`config.mk`:
```
export PLATFORM = ihp-sg13g2
export DESIGN_NAME = bcd_countdown_timer
export DESIGN_NICKNAME = d
export VERILOG_FILES = /design/src/rtl/bcd_countdown_timer.sv
export SDC_FILE = /design/constraint.sdc
export NUM_CORES = 1
export LEC_CHECK = 0
export ABC_AREA = 1
export BUFFER_PORTS_ARGS = -buffer_cell sg13g2_buf_2
export CAP_MARGIN = 20
export CORE_MARGIN = 35
export CORE_UTILIZATION = 35
export DETAILED_ROUTE_END_ITERATION = 8
export HOLD_SLACK_MARGIN = 0.02
export PLACE_DENSITY = 0.66
export SYNTH_ARGS = -nofsm -noshare
export SYNTH_HDL_FRONTEND = slang
export SYNTH_SLANG_ARGS = --single-unit
```
`constraint.sdc`:
```
create_clock -name clk -period 1.9 [get_ports clk]
set_input_delay 0.19 -clock clk [delete_from_list [all_inputs] [get_ports clk]]
set_output_delay 0.19 -clock clk [all_outputs]
set_load 0.05 [all_outputs]
```
`src/rtl/bcd_countdown_timer.sv`:
```
// rtl/bcd_countdown_timer.sv - mm:ss packed-BCD countdown timer clocked by a 1 s tick strobe
// Optional macro TIMER_ALARM_EN adds a blinking alarm output and a 10-tick auto-return to IDLE.
module bcd_countdown_timer #(
  parameter int MAX_MIN = 99
) (
  input  logic        clk,
  input  logic        rst,
  input  logic        tick,
  input  logic        start,
  input  logic        pause,
  input  logic        clear,
  input  logic        load,
  input  logic [15:0] load_bcd,
  output logic [15:0] time_bcd,
  output logic        running,
  output logic        done,
`ifdef TIMER_ALARM_EN
  output logic        alarm,
`endif
  output logic [1:0]  state
);

  typedef enum logic [1:0] {
    IDLE    = 2'd0,
    RUN     = 2'd1,
    PAUSED  = 2'd2,
    EXPIRED = 2'd3
  } state_e;

  localparam logic [3:0] MAX_TENS = 4'(MAX_MIN / 10);
  localparam logic [3:0] MAX_ONES = 4'(MAX_MIN % 10);
  localparam logic [6:0] MAX_MIN7 = 7'(MAX_MIN);

  state_e      state_q;
  logic [15:0] time_q;
  logic        done_q;
  logic [3:0]  ld_mt, ld_mo, ld_st, ld_so;
  logic [6:0]  ld_min;
  logic [15:0] clamp_time;
  logic [15:0] dec_time;

`ifdef TIMER_ALARM_EN
  logic        alarm_q;
  logic [3:0]  acnt_q;
`endif

  // Digit clamping first, then the minutes limit on the clamped decimal value.
  always_comb begin
    ld_mt  = (load_bcd[15:12] > 4'd9) ? 4'd9 : load_bcd[15:12];
    ld_mo  = (load_bcd[11:8]  > 4'd9) ? 4'd9 : load_bcd[11:8];
    ld_st  = (load_bcd[7:4]   > 4'd5) ? 4'd5 : load_bcd[7:4];
    ld_so  = (load_bcd[3:0]   > 4'd9) ? 4'd9 : load_bcd[3:0];
    ld_min = 7'(ld_mt) * 7'd10 + 7'(ld_mo);
    if (ld_min > MAX_MIN7) begin
      clamp_time = {MAX_TENS, MAX_ONES, ld_st, ld_so};
    end else begin
      clamp_time = {ld_mt, ld_mo, ld_st, ld_so};
    end
  end

  always_comb begin
    dec_time = time_q;
    if (time_q[3:0] != 4'd0) begin
      dec_time[3:0] = time_q[3:0] - 4'd1;
    end else begin
      dec_time[3:0] = 4'd9;
      if (time_q[7:4] != 4'd0) begin
        dec_time[7:4] = time_q[7:4] - 4'd1;
      end else begin
        dec_time[7:4] = 4'd5;
        if (time_q[11:8] != 4'd0) begin
          dec_time[11:8] = time_q[11:8] - 4'd1;
        end else begin
          dec_time[11:8]  = 4'd9;
          dec_time[15:12] = time_q[15:12] - 4'd1;
        end
      end
    end
  end

  always_ff @(posedge clk or posedge rst) begin
    if (rst) begin
      time_q  <= '0;
      state_q <= IDLE;
      done_q  <= 1'b0;
`ifdef TIMER_ALARM_EN
      alarm_q <= 1'b0;
      acnt_q  <= '0;
`endif
    end else begin
      done_q <= 1'b0;
      if (clear) begin
        time_q  <= '0;
        state_q <= IDLE;
      end else if (load) begin
        if (state_q != RUN) begin
          time_q  <= clamp_time;
          state_q <= IDLE;
        end
      end else if (pause) begin
        if (state_q == RUN) state_q <= PAUSED;
      end else if (start) begin
        if ((state_q == IDLE || state_q == PAUSED) && time_q != '0) state_q <= RUN;
      end else if (tick) begin
        if (state_q == RUN) begin
          time_q <= dec_time;
          if (dec_time == '0) begin
            state_q <= EXPIRED;
            done_q  <= 1'b1;
`ifdef TIMER_ALARM_EN
            alarm_q <= 1'b1;
            acnt_q  <= '0;
`endif
          end
`ifdef TIMER_ALARM_EN
        end else if (state_q == EXPIRED) begin
          if (acnt_q == 4'd9) begin
            state_q <= IDLE;
            alarm_q <= 1'b0;
          end else begin
            acnt_q  <= acnt_q + 4'd1;
            alarm_q <= ~alarm_q;
          end
`endif
        end
      end
    end
  end

  assign time_bcd = time_q;
  assign state    = state_q;
  assign running  = (state_q == RUN);
  assign done     = done_q;
`ifdef TIMER_ALARM_EN
  // Blink phase is only meaningful while expired; elsewhere the output is held low.
  assign alarm    = alarm_q & (state_q == EXPIRED);
`endif

endmodule
```
==> metrics, run 1 <==
DP Worst Slack 507 ps; DP Area around 2700 µm²; Tapcell Cnt 0; WS Path Type reg -> reg; initial antenna violation count 0; Die H around 150 µm; postcts setup bufs 0; IO Pins 43; CP startpoint kind flop; Critical path buffers and inverters 3; clock network power share 17.3%; vias per cell around 5.7; core region area just over 6000 µm²; Final Hold Viols 0; Critical Path AT 1480 ps; Root Driver buf_4; H-tree depth 2; Clock Sinks 19; Seq pwr share a little under three fifths; NumNets Final 260; DR WL Metal3 about 2.8 mm; DRT iter0 DRCs 38; CTS buffer count 5; Net Sw Frac roughly 28%; setup TNS 0 ps; Worst slew margin around nine tenths; drt drc 0; Synthesis Warnings 1; synthesized flop and latch total 19; Final Max Tran Viols 0; full die area around 23000 µm²; Worst EP required between 1500 and 2000 ps; vias in the first global route approximately 1.3k; final worst-path cycle share between 70% and 80%; Top delay family on crit path simple AND/OR/NAND/NOR gates; Synth area leader dfrbpq_1; outcome finished clean; Mapped Cells about 180; Period minus WS final about 1400 ps; Hold Crit Endpoint time_bcd[1]; routed wire length per instance around 25 µm; post_cts resized 0; CP max stage delay approximately 210 ps; Final setup viols 0; grt total ovfl 0; CP max-delay cell dfrbpq_1; Placer Congestion around 0.52; Initial Util a little under two fifths; top cell type's share of synthesized area 40.8%; first-pass GRT wire length roughly 8.6 mm; most frequent cells in the layout buf_2, inv_1, nand2_1, o21ai_1, nor2_1; Power Dens Cells 385 nW/µm²; WL Metal2 around 3 mm; reg-to-reg setup timing slack approximately 490 ps; post-synthesis cell type count 23; Comb pwr share between 20% and 30%; most frequent CP cell buf_1; Critical Path Start state[0]; FF-to-FF End time_bcd[8]; Metal4 routed wirelength 43 µm; cells on worst reg2reg path 9; Area Growth Syn to Fin 22.0%; top_reg_cell synth dfrbpq_1; Worst Path Max Fanout 8; crit path cell chain inv_1 -> nor2_1 -> nand3_1 -> o21ai_1 -> nand2_1 -> buf_1 -> buf_1 -> a221oi_1 -> a22oi_1; hold depth 3; largest net degree at the start of global routing 9; area of the multi-input gates approximately 1200 µm²; largest cells by area after synthesis dfrbpq_1, o21ai_1, nand2_1; IO buf count 42; DP Wirelength ~5 mm; Critical Path Sink Type flop; VDD IR max 2.77 mV; GRT Resource Usage Total approximately 3.5%; CTS Buffer Depth 2; Slew @ Worst Pin a little under 300 ps; DR vias approximately 1.3k; Fmax between 700 and 800 MHz; Max Cap Viol 0; hold path startpoint load_bcd[1]; clock skew after layout 2.91 ps; share of cells above drive strength 1 22.0%; commonest non-fill, non-tap cell in the layout buf_2; Clock Latency Late Sink ~190 ps; syn avg cell area between 10 and 15 µm²; antenna cells 0; max-fanout violation count 0; worst setup margin just under 500 ps; hold-fix buffers at CTS 0; detailed-router iteration count before antenna repair 4; syn_nets approximately 210; Die Width 151 µm; Storage cell area 931 µm²; Worst-path clk slew 40 ps; RSZ-0062 raised after global routing no; CTS tree built; hold slack roughly 230 ps; r2r startpoint state[0]; P_int slightly below 0.0008 W; mapped cell area 2280 µm²; Worst Hold Class in -> reg; # rows 20; leakage 218 nW; Post-DRT Antenna Nets 0; register area share after synthesis ~41%; Layout fillers approximately 390; total wire length between 5 and 6 mm; NetSw approximately 0.00030 W; post-route cell area 2790 µm²
cell families after synthesis:
| group | count (synthesis) | synth area share (%) |
|---|---|---|
| simple gates | 77 | 27.9 |
| compound gates | 48 | 20.8 |
| buf+inv | 35 | 8.66 |
| xor+xnor | 3 | 1.91 |
| flops | 19 | 40.8 |
sequential cells by signal (all words and copies together), names as in the netlist:
| signal | flops |
|---|---|
| done | 1 |
| state | 2 |
| time_bcd | 16 |
worst register-to-register path: stages, from the launching register on:
cell and delay (ps):
dfrbpq_1 210, inv_1 60, nor2_1 140, nand3_1 100
o21ai_1 100, nand2_1 190, buf_1 160, buf_1 140
a221oi_1 110, a22oi_1 80
power groups by stage:
| stage | registers [W] | logic [W] | clock network [W] |
|---|---|---|---|
| floorplan | 0.000682 | 0.000121 | 0 |
| global placement | 0.000619 | 0.000279 | 0 |
| detailed placement | 0.000620 | 0.000278 | 0 |
| CTS | 0.000614 | 0.000279 | 0.000191 |
| global route | 0.000617 | 0.000301 | 0.000205 |
| finish | 0.000614 | 0.000273 | 0.000186 |
synth_stat cells (3+ instances only):
library cell and number:
a21oi_1 11, a221oi_1 3, a22oi_1 6, buf_1 4, dfrbpq_1 19, inv_1 31, nand2_1 25, nand3_1 10
nor2_1 23, nor3_1 4, nor4_1 3, o21ai_1 25, xnor2_1 3
cell type report:
class | instances | area share (%)
multi-input cells | 128 | 41.5
flip-flops and latches | 19 | 33.4
repair buffers | 52 | 16.3
inverters | 31 | 6.05
clock buffers | 5 | 2.60
clock inverters | 1 | 0.195
how the worst max path moves through the flow:
stage	end	slack, ps	cells after the start
6_report	time_bcd[8]	490	9
5_1_grt	time_bcd[8]	350	9
4_1_cts	time_bcd[8]	500	9
3_5_place_dp	time_bcd[8]	510	9
3_3_place_gp	time_bcd[8]	510	9
2_1_floorplan	time_bcd[12]	300	8
metrics by stage:
stage | std cells | utilization [%] | total power, W
2_1_floorplan | 182 | - | 0.000804
3_3_place_gp | 230 | 44.4 | 0.000898
3_5_place_dp | 230 | 44.4 | 0.000898
4_1_cts | 236 | 45.7 | 0.00108
5_1_grt | 236 | 45.7 | 0.00112
6_report | 236 | 45.7 | 0.00107
routing by layer:
metal / vias up / global-route usage (%) / share of wire, %
Metal1: 729 / - / -
Metal2: 595 / 7.82 / 52
Metal3: 14 / 6.25 / 48
Metal4: 2 / 0 / 0.73
Metal5: - / 0 / 0.22
(Power assumes the default switching activity.)
==> run 2: changes to the inputs <==
- PLACE_DENSITY: 0.66 -> 0.69
- clock period: 1.9 -> 1.3 ns (I/O delays scaled with it)
==> run 2 against run 1 <==
Net effect:
- die area unchanged
- global-route usage is 0.15 points higher
- sequential cell count unchanged
- register-to-register slack worse by 460 ps
- sequential share of layout area down 1.3 points
- critical path type unchanged
- critical endpoint is now state[1]
- largest power group unchanged
==> metrics, run 2 (synthesized netlist as in run 1, its figures left out) <==
Worst Hold Class in -> reg; clock network power share roughly 19%; most frequent cells in the layout buf_2, inv_1, o21ai_1; Seq pwr share 55.4%; Clock Latency Late Sink 190 ps; VDD IR max around 3.7 mV; DR WL Metal3 2.76 mm; crit path cell chain nor2_1 -> nand2_2 -> nor3_2 -> nand3_1 -> nand2_1 -> nand3_1 -> nand2_2 -> nand2_2 -> nand2_1 -> nand2_1; DP Wirelength slightly above 5 mm; IO Pins 43; Die Width ~150 µm; Critical Path Start time_bcd[6]; Max Cap Viol 0; initial antenna violation count 0; clock skew after layout 4.87 ps; vias in the first global route 1404; CP startpoint kind flop; Worst-path clk slew about 40 ps; CP max stage delay ~210 ps; Final setup viols 0; leakage roughly 210 nW; Placer Congestion between 0.5 and 0.6; Power Dens Cells 556 nW/µm²; RSZ-0062 raised after global routing yes; NetSw roughly 0.00046 W; drt drc 0; r2r startpoint time_bcd[6]; H-tree depth 2; GRT Resource Usage Total under 10%; Final Hold Viols 0; IO buf count 42; Critical Path AT about 1400 ps; Net Sw Frac between 20% and 30%; CTS buffer count 5; DRT iter0 DRCs 78; Clock Sinks 19; hold-fix buffers at CTS 0; Worst Path Max Fanout 4; largest net degree at the start of global routing 9; CP max-delay cell dfrbpq_1; Die H 151 µm; antenna cells 0; Comb pwr share about a quarter; Post-DRT Antenna Nets 0; Storage cell area between 900 and 1000 µm²; commonest non-fill, non-tap cell in the layout buf_2; vias per cell 5.60; Slew @ Worst Pin between 200 and 250 ps; Largest register FFs 16; # rows 20; max-fanout violation count 0; WL Metal2 around 3.2 mm; hold path startpoint load_bcd[1]; Layout fillers between 300 and 400; Period minus WS final about 1300 ps; Critical Path Sink Type flop; routed wire length per instance approximately 24 µm; total wire length 6.04 mm; Initial Util between 30% and 40%; Area Growth Syn to Fin 28.4%; final worst-path cycle share a little over nine tenths; Layout Cells excl Fill around 250; placed cell count about 240; outcome finished clean; CTS tree built; Metal4 routed wirelength approximately 90 µm; NumNets Final 271; core region area around 6000 µm²; area of the multi-input gates approximately 1200 µm²; WS Path Type reg -> reg; share of cells above drive strength 1 26.9%; Worst slew margin approximately nine tenths; Worst EP required between 1000 and 1500 ps; Final Max Tran Viols 0; hold slack around 170 ps; detailed-router iteration count before antenna repair 4; P_int approximately 0.0012 W; grt total ovfl 0; full die area about 23000 µm²; first-pass GRT wire length roughly 8.9 mm; Tapcell Cnt 0; Fmax roughly 780 MHz; DR vias 1394; Root Driver buf_4; CTS Buffer Depth 2
[run 2: cell count changes in the layout (fill, tap and decap cells not counted)]
cell / delta
nor4_1: -1
dfrbpq_1: -6
buf_1: +10
dfrbpq_2: +6
nor2_1: -2
nand2_1: -3
nand2_2: +3
nor4_2: +1
buf_2: +2
buf_4: +1
nor2_2: +2
[run 2: final cells by class]
type,instances,share of cell area [%]
timing repair buffer,63,18.6
inverter,31,5.75
sequential,19,32.1
multi-input combinational,128,40.4
clock buffer,7,2.97
clock inverter,1,0.186
[run 2: metal layers]
| layer | vias up | share of wire [%] | track usage [%] |
|---|---|---|---|
| Metal2 | 625 | 53 | 8.64 |
| Metal3 | 19 | 46 | 6.12 |
| Metal1 | 750 | - | - |
| Metal4 | 0 | 1.5 | 0 |
| Metal5 | - | 0 | 0 |
[run 2: critical path, delay by kind of cell, from the launching register on]
kind | cells | cell delay (ps)
and+or+nand+nor | 10 | 950
DFF | 1 | 210
[run 2: power groups by stage]
stage | clock network, W | registers [W] | logic (W)
final | 0.000302 | 0.000903 | 0.000425
after detailed placement | 0 | 0.000912 | 0.000416
after global placement | 0 | 0.000911 | 0.000413
after global routing | 0.000331 | 0.000908 | 0.000465
after CTS | 0.000308 | 0.000903 | 0.000419
after floorplan | 0 | 0.00100 | 0.000179
[run 2: per-stage QoR]
| stage | setup TNS (ps) | area (µm²) | utilization, % | setup slack (ps) | total power [W] |
|---|---|---|---|---|---|
| final | 0 | 2930 | 48.1 | 24.8 | 0.00163 |
| after global routing | -212 | 2930 | 48.1 | -69.5 | 0.00170 |
| after CTS | 0 | 2880 | 47.2 | 55.1 | 0.00163 |
| after detailed placement | 0 | 2780 | 45.7 | 66.1 | 0.00133 |
| after global placement | 0 | 2780 | 45.7 | 125 | 0.00132 |
| after floorplan | -44.6 | 2300 | - | -22.6 | 0.00118 |
[run 2: path summary, 6_finish.rpt]
kind	endpoint	slack (ps)	depth (start not counted)
min in group asynchronous	time_bcd[6]	250	2
max	state[1]	20	10
min	time_bcd[1]	170	3
max reg2reg	state[1]	20	10
min reg2reg	done	290	1
max in group asynchronous	time_bcd[0]	760	3
[run 2: timing repair]
| item | in CTS | in global routing |
|---|---|---|
| gates resized for setup | 0 | 6 |
| endpoints found under the hold margin | 0 | 0 |
| endpoints found under the setup margin | 0 | 5 |
| setup buffers | 0 | 4 |
==> run 3: changes to the inputs <==
- ABC_AREA: 1 -> default
- PLACE_DENSITY: 0.69 -> 0.68
==> run 3 against run 2 <==
Net effect:
- worst hold slack got worse by 84 ps
- via count decreased by 1.7%
- cell area increased by 0.80%
- core utilization decreased by 2.7 points
- first-iteration DRC count increased by 21%
- synthesized cell count decreased by 6.6%
- cell count decreased by 6.8%
==> metrics, run 3 <==
H-tree depth 2; Worst Hold Class in -> reg; DP Worst Slack between 8 and 9 ps; vias per cell 5.91; CTS tree built; antenna cells 0; most common cell in the netlist o21ai_1; Final Max Tran Viols 0; largest net degree at the start of global routing 9; hold-fix buffers at CTS 0; Synthesis Warnings 1; Synth top cells by count o21ai_1, nor2_1, dfrbpq_1; core region area about 6500 µm²; largest cells by area after synthesis dfrbpq_1, o21ai_1, nor2_1; Worst slew margin between 80% and 90%; detailed-router iteration count before antenna repair 4; VDD IR max ~5.6 mV; CTS Buffer Depth 2; syn avg cell area between 10 and 15 µm²; total wire length ~6.5 mm; Hold Crit Endpoint done; CP max-delay cell dfrbpq_1; Clock Sinks 19; Die Width between 150 and 200 µm; IO buf count 42; Initial Util between 30% and 40%; Metal4 routed wirelength approximately 47 µm; first-pass GRT wire length 9.81 mm; FF-to-FF End state[1]; Post-DRT Antenna Nets 0; Largest register FFs 16; mapped cell area between 2000 and 2500 µm²; initial antenna violation count 0; clock skew after layout about 4.6 ps; Slew @ Worst Pin 295 ps; synthesized flop and latch total 19; reg-to-reg setup timing slack 110 ps; hold path startpoint pause; CTS buffer count 5; Critical Path Sink Type flop; vias in the first global route approximately 1.4k; DRT iter0 DRCs 94; Worst Path Max Fanout 7; cells on worst reg2reg path 4; Max Cap Viol 0; routed wire length per instance roughly 28 µm; drt drc 0; most frequent cells in the layout buf_2, o21ai_1, nor2_1; CP startpoint kind flop; worst setup margin ~110 ps; top_reg_cell synth dfrbpq_1; Fmax 839 MHz; grt total ovfl 0; commonest non-fill, non-tap cell in the layout buf_2; syn_nets between 150 and 200; IO Pins 43; r2r startpoint time_bcd[9]; Clock Latency Late Sink between 150 and 200 ps; Placer Congestion 0.528; Final setup viols 0; Period minus WS final about 1200 ps; WS Path Type reg -> reg; RSZ-0062 raised after global routing no; Area Growth Syn to Fin 24.6%; setup TNS 0 ps; top cell type's share of synthesized area 39.3%; Worst-path clk slew around 40 ps; Power Dens Cells between 500 and 600 nW/µm²; Critical Path AT approximately 1200 ps; register area share after synthesis a little under 40%; GRT Resource Usage Total 3.79%; hold depth 2; full die area 23200 µm²; # rows 21; outcome finished clean; Pwr Total 0.00166 W; Layout Cells excl Fill 232; NumNets Final about 260; DR vias 1370; placed cell count around 230; final worst-path cycle share between 90 and 100%; Tapcell Cnt 0; Final Hold Viols 0; Synth area leader dfrbpq_1; Die H 152 µm; post-synthesis cell type count 31; crit path cell chain nor4_2 -> nor2b_1 -> nand4_1 -> a221oi_1; Root Driver buf_4; max-fanout violation count 0; DR WL Metal3 slightly above 3 mm; DP Wirelength roughly 5.5 mm; share of cells above drive strength 1 25.9%; leakage around 240 nW; WL Metal2 between 3 and 4 mm; CP max stage delay 240 ps; Mapped Cells 170; Worst EP required 1350 ps
[run 3: cell count changes in the layout (fill, tap and decap cells not counted), sizes merged, moves of 3 or more]
| cell | change |
|---|---|
| or4 | +3 |
| or2 | +3 |
| o21ai | +6 |
| xnor2 | -3 |
| inv | -21 |
| nor2b | +4 |
| nor3 | +3 |
| nand3 | -6 |
| nand2b | +8 |
| nand2 | -23 |
| nor4 | +3 |
| and2 | +3 |
[run 3: per-stage QoR]
stage	util [%]	hold WS [ps]	cell area (µm²)
after floorplan	-	190	2370
after global routing	45.4	87.0	2960
after global placement	43.9	283	2860
final	45.4	84.3	2960
after detailed placement	43.9	284	2860
after CTS	45.2	80.5	2950
[run 3: where the power goes]
group	internal, W	total [W]	switching, W
sequential	0.000863	0.000899	0.0000360
combinational	0.000169	0.000475	0.000306
clock	0.000144	0.000286	0.000142
total	0.00118	0.00166	0.000484
[run 3: logic make-up after synthesis]
group | Yosys count | synth area share, %
and+or+nand+nor | 79 | 32.1
AOI/OAI and AO/OA | 53 | 21.4
buffers and inverters | 17 | 5.66
muxes | 2 | 1.61
DFF | 19 | 39.3
[run 3: layer usage]
metal	track usage, %	vias to the layer above	share of wire [%]
Metal4	0	0	0.72
Metal5	0	-	0
Metal2	8.83	613	52
Metal3	6.54	11	47
Metal1	-	746	-
[run 3: worst max-delay path by stage]
stage / depth (start not counted) / slack (ps) / startpoint / endpoint
final: 4 / 110 / time_bcd[9] / state[1]
after global routing: 5 / 30 / time_bcd[2] / time_bcd[10]
after floorplan: 7 / 60 / time_bcd[0] / time_bcd[13]
after global placement: 4 / 10 / time_bcd[9] / state[1]
after detailed placement: 4 / 8 / time_bcd[9] / state[1]
after CTS: 6 / 80 / state[1] / time_bcd[5]
[run 3: critical path: cells and delay by family, from the launching register on]
kind,cells,cell delay [ps]
AO/OA/AOI/OAI,1,200
AND/OR/NAND/NOR,3,600
flip-flops,1,240
[run 3: cell type report]
type / instances / area, µm²
clock buffers: 5 / 72.6
clock inverters: 1 / 5.44
fillers: 411 / 3560
inverters: 10 / 54.4
multi-input cells: 134 / 1330
flip-flops and latches: 19 / 931
repair buffers: 63 / 566
[run 3: timing repair]
action                                  in CTS  in global routing
gates resized for setup                      1                  2
setup buffers                                0                  0
endpoints found under the setup margin       1                  7
